--- src/rtl/imm_ext_pipe.sv ---
// LEGv8/ARMv8 immediate extender: decodes D/CB/B/I/IW immediates on accept and
// queues results in a DEPTH-entry FIFO so decode back-pressure does not stall fetch.
module imm_ext_pipe #(
    parameter int N         = 64,
    parameter int DEPTH     = 2,
    parameter bit ENABLE_IW = 1'b1
) (
    input  logic         clk,
    input  logic         reset,
    input  logic         in_valid,
    output logic         in_ready,
    input  logic [31:0]  instr,
    output logic         out_valid,
    input  logic         out_ready,
    output logic [N-1:0] imm,
    output logic [2:0]   fmt,
    output logic         illegal,
    output logic [15:0]  illegal_cnt
);

    localparam int PW = (DEPTH > 1) ? $clog2(DEPTH) : 1;
    localparam int CW = $clog2(DEPTH + 1);
    localparam logic [PW-1:0] LAST_PTR = PW'(DEPTH - 1);
    localparam logic [CW-1:0] FULL_CNT = CW'(DEPTH);

    logic [N-1:0]  dec_imm_s;
    logic [2:0]    dec_fmt_s;
    logic          dec_ill_s;
    logic [63:0]   movz_wide_s;
    logic          push_s;
    logic          pop_s;
    logic          unused_s;

    logic [N-1:0]  imm_mem_r [DEPTH];
    logic [2:0]    fmt_mem_r [DEPTH];
    logic          ill_mem_r [DEPTH];
    logic [PW-1:0] wr_ptr_r;
    logic [PW-1:0] rd_ptr_r;
    logic [CW-1:0] count_r;
    logic [15:0]   illegal_cnt_r;

    // Rd/Rt/opcode-low bits carry no immediate information.
    assign unused_s = ^{instr[4:0], movz_wide_s};

    // Format classification and extension, first matching pattern wins.
    always_comb begin
        dec_imm_s   = '0;
        dec_fmt_s   = 3'd0;
        dec_ill_s   = 1'b1;
        movz_wide_s = {48'd0, instr[20:5]} << {instr[22:21], 4'd0};
        if (instr[31:21] ==? 11'b1111_1000_0?0) begin
            dec_imm_s = {{(N-9){instr[20]}}, instr[20:12]};
            dec_fmt_s = 3'd1;
            dec_ill_s = 1'b0;
        end else if (instr[31:24] ==? 8'b1011_010?) begin
            dec_imm_s = {{(N-19){instr[23]}}, instr[23:5]};
            dec_fmt_s = 3'd2;
            dec_ill_s = 1'b0;
        end else if (instr[31:26] == 6'b000101) begin
            dec_imm_s = {{(N-26){instr[25]}}, instr[25:0]};
            dec_fmt_s = 3'd3;
            dec_ill_s = 1'b0;
        end else if (instr[31:22] ==? 10'b1?01_0001_00) begin
            dec_imm_s = {{(N-12){1'b0}}, instr[21:10]};
            dec_fmt_s = 3'd4;
            dec_ill_s = 1'b0;
        end else if (ENABLE_IW && (instr[31:23] == 9'b1_1010_0101)) begin
            // A 32-bit result cannot hold a halfword shifted by 32 or 48.
            if ((N == 32) && instr[22]) begin
                dec_ill_s = 1'b1;
            end else begin
                dec_imm_s = movz_wide_s[N-1:0];
                dec_fmt_s = 3'd5;
                dec_ill_s = 1'b0;
            end
        end else begin
            dec_ill_s = 1'b1;
        end
    end

    assign in_ready  = reset && (count_r != FULL_CNT);
    assign out_valid = (count_r != '0);
    assign push_s    = in_valid && in_ready;
    assign pop_s     = out_valid && out_ready;

    // Entry storage; contents are qualified by count so they need no reset.
    always_ff @(posedge clk) begin
        if (push_s) begin
            imm_mem_r[wr_ptr_r] <= dec_imm_s;
            fmt_mem_r[wr_ptr_r] <= dec_fmt_s;
            ill_mem_r[wr_ptr_r] <= dec_ill_s;
        end
    end

    // Queue pointers, occupancy and the saturating illegal-word counter.
    always_ff @(posedge clk or negedge reset) begin
        if (!reset) begin
            wr_ptr_r      <= '0;
            rd_ptr_r      <= '0;
            count_r       <= '0;
            illegal_cnt_r <= 16'd0;
        end else begin
            if (push_s) begin
                wr_ptr_r <= (wr_ptr_r == LAST_PTR) ? '0 : wr_ptr_r + PW'(1);
            end
            if (pop_s) begin
                rd_ptr_r <= (rd_ptr_r == LAST_PTR) ? '0 : rd_ptr_r + PW'(1);
            end
            case ({push_s, pop_s})
                2'b10:   count_r <= count_r + CW'(1);
                2'b01:   count_r <= count_r - CW'(1);
                default: count_r <= count_r;
            endcase
            if (push_s && dec_ill_s && (illegal_cnt_r != 16'hFFFF)) begin
                illegal_cnt_r <= illegal_cnt_r + 16'd1;
            end
        end
    end

    // Head entry presentation, forced to zero while the queue is empty.
    always_comb begin
        if (out_valid) begin
            imm     = imm_mem_r[rd_ptr_r];
            fmt     = fmt_mem_r[rd_ptr_r];
            illegal = ill_mem_r[rd_ptr_r];
        end else begin
            imm     = '0;
            fmt     = 3'd0;
            illegal = 1'b0;
        end
    end

    assign illegal_cnt = illegal_cnt_r;

endmodule

--- config.mk ---
export PLATFORM = ihp-sg13g2
export DESIGN_NAME = imm_ext_pipe
export DESIGN_NICKNAME = d
export VERILOG_FILES = /design/src/rtl/imm_ext_pipe.sv
export SDC_FILE = /design/constraint.sdc
export NUM_CORES = 1
export LEC_CHECK = 0
export BUFFER_PORTS_ARGS = -buffer_cell sg13g2_buf_4
export CORE_UTILIZATION = 57
export DETAILED_ROUTE_END_ITERATION = 10
export GPL_ROUTABILITY_DRIVEN = 0
export PLACE_DENSITY = 0.88
export SLEW_MARGIN = 20
export SYNTH_ARGS = -nofsm -noshare
export SYNTH_HDL_FRONTEND = slang
export SYNTH_SLANG_ARGS = --single-unit
--- constraint.sdc ---
create_clock -name clk -period 1.63 [get_ports clk]
set_input_delay 0.2445 -clock clk [delete_from_list [all_inputs] [get_ports clk]]
set_output_delay 0.2445 -clock clk [all_outputs]
set_load 0.01 [all_outputs]
==> metrics.md, run 1 <==
| Metric | Value |
|---|---|
| Status | finished, violations left |
| Violated checks | fanout limit |
| Max cap viols | 0 |
| Cells after synthesis | 928 |
| Critical Path AT | around 1.8 ns |
| CTS tree | done |
| Num Clock Sinks | 156 |
| Cell area power density | a little over 900 nW/um2 |
| Filler Cell Count | 1,075 |
| Least-Margin Pin Slew | 0.306 ns |
| Hold Path Class | in -> reg |
| Area delta synth->final | 29.1% |
| Placed cell area | 17,500 um2 |
| Reg2reg path depth | 8 |
| Die Y | a little under 200 um |
| Post-route ant nets | 0 |
| Die width | 196 um |
| Initial core utilization | 57.9% |
| Drt via density | 5.99 |
| ANT cells | 0 |
| Slowest CP cell | and3_1 |
| Hold slack final | 0.0338 ns |
| # IOs | about 120 |
| Setup WS pre-CTS | 0.0273 ns |
| Crit path to | imm_mem_r[1][47] |
| Final worst-path cycle share | 95.9% |
| FF-to-FF Start | count_r[0] |
| Metal2 global-route usage | 30.4% |
| CP Data Required Time | 1.87 ns |
| Metal3 Usage GRT | 17.7% |
| Vias in the first global route | 7,501 |
| Slowest cell delay on critical path | about 0.24 ns |
| H-tree depth | 5 |
| Cell Chain, Critical Path | nand2b_2 -> and3_1 -> nand2_1 -> nor3_2 -> nor2b_1 -> buf_4 -> buf_1 -> a22oi_1 |
| Worst-path fanout max | 7 |
| Final worst slack | 0.0665 ns |
| CTS Hold Bufs | 0 |
| Fin util | 74.8% |
| WL/cell | 27.1 um |
| DRC Markers | 0 |
| Number of buffers created by CTS | 49 |
| Internal Power | 12.9 mW |
| Worst reg-to-reg setup slack | approximately 0.067 ns |
| Post-Layout Cell Count | roughly 1,300 |
| IO Port Bufs | approximately 120 |
| CP Class | reg -> reg |
| GRT busiest layer | Metal2 |
| Fmax | 640 MHz |
| Critical path origin | count_r[0] |
| Nature of the critical path endpoint | flip-flop |
| Largest net degree at the start of global routing | 17 |
| First-pass GRT wire length | about 52 mm |
| Lkg Pwr | 556 nW |
| Clk slew on worst S/H paths | 0.03 ns |
| Synthesized area | approximately 15,000 um2 |
| Max-slew headroom | between 80 and 90% |
| Placed Cells | 1,210 |
| Flip-flop and latch count after synthesis | 156 |
| Gr usage total | between 10% and 20% |
| Sequential share of the synthesized area | between 50 and 60% |
| Share of cells above drive strength 1 | 16.9% |
| # Post-CTS Setup Buffers | 0 |
| Post-DP HPWL | about 25 mm |
| Critical R2R Capture | imm_mem_r[1][47] |
| Flop pwr share | 46.2% |
| RSZ-0062 raised after global routing | no |
| Setup Skew | between 0.004 and 0.005 ns |
| CTS max path bufs | 3 |
| Routed vias | 7,570 |
| Gate power share | between 20% and 30% |
| Min Tclk post-route | 1.56 ns |
| Ys flop type | dfrbpq_1 |
| Placeable Area | 25,500 um2 |
| CTS root buf | buf_8 |
| FF+latch area | roughly 7600 um2 |
| Peak supply drop | 7890 uV |
| Pins over their fanout limit | 1 |
| Distinct cells, synth | 32 |
| Max-slew violations | 0 |
| Syn. warnings | 1 |
| Design Power | 17.4 mW |
| Psw | around 4.5 mW |
| Post-route cell area | 19,000 um2 |
| Clock group share of total power | 24.2% |
| Total length of routed wires | 34.2 mm |
| Hold Crit Depth | 2 |
| Synthesized area per cell | approximately 16 um2 |
| Number of nets in the layout | 1,297 |
| Multi-input logic area | between 5000 and 6000 um2 |
| Setup_tns | 0 ns |
| Worst-Skew Late Latency | 0.37 ns |
| Tap cells | 0 |
| First-pass DRT Iterations | 5 |
| Grt total ovfl | 0 |
| Final setup fails | 0 |
| Initial antenna violation count | 0 |
| CP startpoint kind | flip-flop |
| Switch share | 25.9% |
| Num rows | 42 |
| Metal4 Track Usage GR | 1.08% |
| Final hold vios | 0 |
| Drt first-iter violations | 644 |
| Die area | 38,300 um2 |
## power by group through the flow
stage	clock, mW	sequential [mW]	combinational (mW)
floorplan	0	7.85	2.71
global placement	0	7.99	4.87
detailed placement	0	8.05	5.04
CTS	4.23	8.03	5.13
global route	4.40	8.16	5.66
finish	4.22	8.04	5.15
## layer usage
layer	up-vias	routed length, um
Metal5	-	48
Metal4	8	2330
Metal3	355	14400
Metal2	3435	17400
Metal1	3772	-
## cells by family (layout without fill, tap and decap cells)
kind of cell / after synthesis / after routing / synth area share, %
buf+inv: 180 / 380 / 9.57
xor+xnor: 17 / 17 / 1.68
mux: 9 / 9 / 1.11
other cells: 1 / 136 / 0.0493
flops: 156 / 156 / 51.9
compound gates: 251 / 251 / 17.4
simple gates: 314 / 314 / 18.3
## cells in the final DEF (no fill, tap or decap), types with 16 or more instances in the layout
master / netlist / final
a21oi_1: 117 / 116
a22oi_1: 92 / 92
and2_1: 17 / 17
buf_1: 55 / 82
buf_16: 0 / 16
buf_2: 11 / 24
buf_4: 8 / 125
buf_8: 12 / 35
dfrbpq_1: 156 / 154
inv_1: 94 / 98
nand2_1: 123 / 123
nand2b_1: 71 / 71
nor2_1: 47 / 47
o21ai_1: 16 / 16
tiehi: 1 / 136
## critical path: cells and delay by family, from the launching register on
kind	cells	cell delay [ns]
and+or+nand+nor	5	0.82
buffers and inverters	2	0.30
DFF	1	0.21
AOI/OAI and AO/OA	1	0.10
## cell type report
class,instances,share of cell area (%)
clock buffer,49,7.91
clock inverter,4,0.114
sequential,156,40.2
tie,136,5.19
multi-input combinational,591,29.9
inverter,94,2.69
timing repair buffer,233,14.1
## timing repair
item,CTS,global route
hold endpoints to repair,0,0
gates resized for setup,4,15
endpoints found under the setup margin,22,75
gates cloned,0,0
## synth_stat cells (all sizes together), types with 3 or more instances
cell	n	area, um2
mux2	9	163
nor2b	6	65.3
a21oi	117	1060
xor2	4	58.1
nand4	9	98.0
a221oi	15	218
nand2	123	893
and4	5	72.6
and3	8	102
or2	3	27.2
o21ai	16	145
buf	86	898
dfrbpq	156	7640
nor3	4	50.8
and2	17	154
inv	94	512
nor2	47	341
xnor2	13	189
a21o	11	140
a22oi	92	998
nand3	11	99.8
nand2b	73	673
nor4	7	109
## sequential cells by signal, summed over array words and instances (netlist names)
register     cells
rd_ptr_r         1
fmt_mem_r        6
wr_ptr_r         1
illegal_cnt     16
imm_mem_r      128
ill_mem_r        2
count_r          2
## worst min-delay path by stage
stage | from | to | slack [ns]
2_1_floorplan | fmt_mem_r[1][0] | fmt_mem_r[1][0] | 0.26
4_1_cts | out_ready | count_r[1] | 0.007
3_5_place_dp | fmt_mem_r[1][0] | fmt_mem_r[1][0] | 0.28
3_3_place_gp | ill_mem_r[1] | ill_mem_r[1] | 0.28
6_report | out_ready | count_r[1] | 0.03
5_1_grt | out_ready | count_r[1] | 0.01
Power figures use the tool's default switching activity.
==> inputs of run 2 (changes only) <==
--- a/config.mk
+++ b/config.mk
@@ -10,6 +10,7 @@
 export DETAILED_ROUTE_END_ITERATION = 10
 export GPL_ROUTABILITY_DRIVEN = 0
 export PLACE_DENSITY = 0.88
+export REMOVE_ABC_BUFFERS = 1
 export SLEW_MARGIN = 20
 export SYNTH_ARGS = -nofsm -noshare
 export SYNTH_HDL_FRONTEND = slang
==> metrics.md, run 2 (synthesis results as in run 1) <==
| Metric | Value |
|---|---|
| Status | finished, violations left |
| Violated checks | fanout limit |
| Total length of routed wires | 35.1 mm (+2.6%) |
| Commonest non-fill, non-tap cells in the layout | 155 x dfrbpq_1, 136 x tiehi, 123 x nand2_1, 122 x buf_4, 114 x a21oi_1 |
| First-pass DRT Iterations | 5 (unchanged) |
| Die Y | 196 um (unchanged) |
| Final hold vios | 0 (unchanged) |
| Placeable Area | 25,500 um2 (unchanged) |
| Final worst slack | 0.0554 ns (-0.0111 ns) |
| WL/cell | 27.5 um (+1.6%) |
| # IOs | 122 (unchanged) |
| CTS tree | done |
| Max-slew violations | 0 (unchanged) |
| Drt via density | 6.22 (+3.7%) |
| Num rows | 42 (unchanged) |
| Max cap viols | 0 (unchanged) |
| Lkg Pwr | 556 nW (about the same) |
| Least-Margin Pin Slew | 0.423 ns (+0.117 ns) |
| Nature of the critical path endpoint | flip-flop |
| Tap cells | 0 (unchanged) |
| Max-slew headroom | 83.1% (-4.7 points) |
| Top reg by flops | imm_mem_r |
| Post-route ant nets | 0 (unchanged) |
| Filler Cell Count | 1,035 (-3.7%) |
| Num Clock Sinks | 156 (unchanged) |
| Worst-Skew Late Latency | 0.37 ns (about the same) |
| Setup WS pre-CTS | 0.0662 ns (+0.0388 ns) |
| Grt total ovfl | 0 (unchanged) |
| Largest delay share family, worst path | simple AND/OR/NAND/NOR gates |
| Post-Layout Cell Count | 1,275 (+0.95%) |
| Critical Path AT | 1.81 ns (about the same) |
| Area delta synth->final | 29.8% |
| Number of buffers created by CTS | 49 (unchanged) |
| CTS max path bufs | 3 (unchanged) |
| IO Port Bufs | 121 (unchanged) |
| Buf/Inv on CP | 1 (-1) |
| CP startpoint kind | flip-flop |
| Vias in the first global route | 7,730 (+3.1%) |
| Placed Cells | 1,218 (+0.66%) |
| Cell area power density | 918 nW/um2 (+0.31%) |
| Share of cells above drive strength 1 | 16.1% (-0.79 points) |
| Most common cell after layout, fill and taps aside | dfrbpq_1 |
| Max reg flops | 128 (unchanged) |
| Post-DP HPWL | 25.4 mm (+0.43%) |
| DRC Markers | 0 (unchanged) |
| Die width | 196 um (unchanged) |
| Setup Skew | 0.00939 ns (+0.00539 ns) |
| First-pass GRT wire length | 53.9 mm (+3.0%) |
| CP Data Required Time | 1.87 ns (about the same) |
| H-tree depth | 5 (unchanged) |
| Clk slew on worst S/H paths | 0.03 ns (about the same) |
| Worst-path fanout max | 8 (+1) |
| Min Tclk post-route | 1.57 ns (+0.0111 ns) |
| Fin util | 75.1% (+0.37 points) |
| Initial antenna violation count | 0 (unchanged) |
| Peak supply drop | 14,800 uV (+87%) |
| Worst reg-to-reg setup slack | 0.06 ns (about the same) |
| CP Class | reg -> reg |
| Gr usage total | 12.1% (+0.19 points) |
| Slowest CP cell | nor2b_1 |
| Largest net degree at the start of global routing | 17 (unchanged) |
| Pins over their fanout limit | 1 (unchanged) |
| Hold Path Class | in -> reg |
| ANT cells | 0 (unchanged) |
| Slowest cell delay on critical path | 0.39 ns (+0.15 ns) |
| Fmax | 635 MHz (-0.71%) |
| Setup_tns | 0 ns (unchanged) |
| CTS root buf | buf_8 |
| Drt first-iter violations | 748 (+16%) |
| Routed vias | 7,926 (+4.7%) |
| Final setup fails | 0 (unchanged) |
| Number of nets in the layout | 1,309 (+0.93%) |
| Die area | 38,300 um2 (unchanged) |
| Cell Chain, Critical Path | nand2b_2 -> and3_1 -> nand2_1 -> nor3_2 -> nor2b_1 -> buf_1 -> a22oi_1 |
| Final worst-path cycle share | 96.6% (+0.68 points) |
| Initial core utilization | 57.9% (unchanged) |
[run 2: changes by cell type in the layout (fill, tap and decap cells not counted)]
cell / delta
a21oi_1: -2
a21oi_2: +2
buf_1: +22
buf_2: -9
buf_4: -3
buf_8: +2
dfrbpq_1: +1
dfrbpq_2: -1
nor2_1: -1
nor2_2: +1
[run 2: worst paths after layout]
kind / start / end / cells past startpoint
max: count_r[0] / imm_mem_r[1][32] / 7
min in group asynchronous: reset / illegal_cnt[8] / 2
min: out_ready / count_r[1] / 2
min reg2reg: imm_mem_r[1][14] / imm_mem_r[1][14] / 2
max reg2reg: count_r[0] / imm_mem_r[1][32] / 7
max in group asynchronous: reset / illegal_cnt[1] / 4
[run 2: what timing repair did]
item | 4_1_cts | 5_1_grt
cloned | 0 | 0
setup buffers | 0 | 4
pin swaps | 0 | 1
gates resized for setup | 4 | 12
hold buffers | 0 | 0
setup endpoints to repair | 50 | 47
[run 2: final cells by class]
| class | count | area, um2 | area share [%] |
|---|---|---|---|
| Inverter | 94 | 512 | 2.68 |
| Timing Repair Buffer | 245 | 2760 | 14.4 |
| Clock inverter | 4 | 21.8 | 0.114 |
| Tie cell | 136 | 987 | 5.16 |
| Sequential cell | 156 | 7640 | 40.0 |
| Multi-Input combinational cell | 591 | 5700 | 29.8 |
| Clock buffer | 49 | 1500 | 7.87 |
[run 2: report_power, final]
part / internal (mW) / switching [mW]
Sequential: 7.42 / 0.647
Combinational: 2.62 / 2.63
Clock: 2.92 / 1.32
[run 2: metrics by stage]
stage | cell area (um2) | hold WS [ns] | power, mW
6_report | 19100 | 0.0420 | 17.6
5_1_grt | 19100 | 0.0291 | 18.4
4_1_cts | 19000 | 0.0267 | 17.4
3_5_place_dp | 17500 | 0.276 | 13.1
3_3_place_gp | 17500 | 0.272 | 12.9
2_1_floorplan | 14800 | 0.263 | 10.7
[run 2: routing by layer]
metal	wire length [um]	global-route usage, %
Metal4	3210	0.498
Metal5	95	0
Metal2	17600	32.6
Metal3	14200	17.2
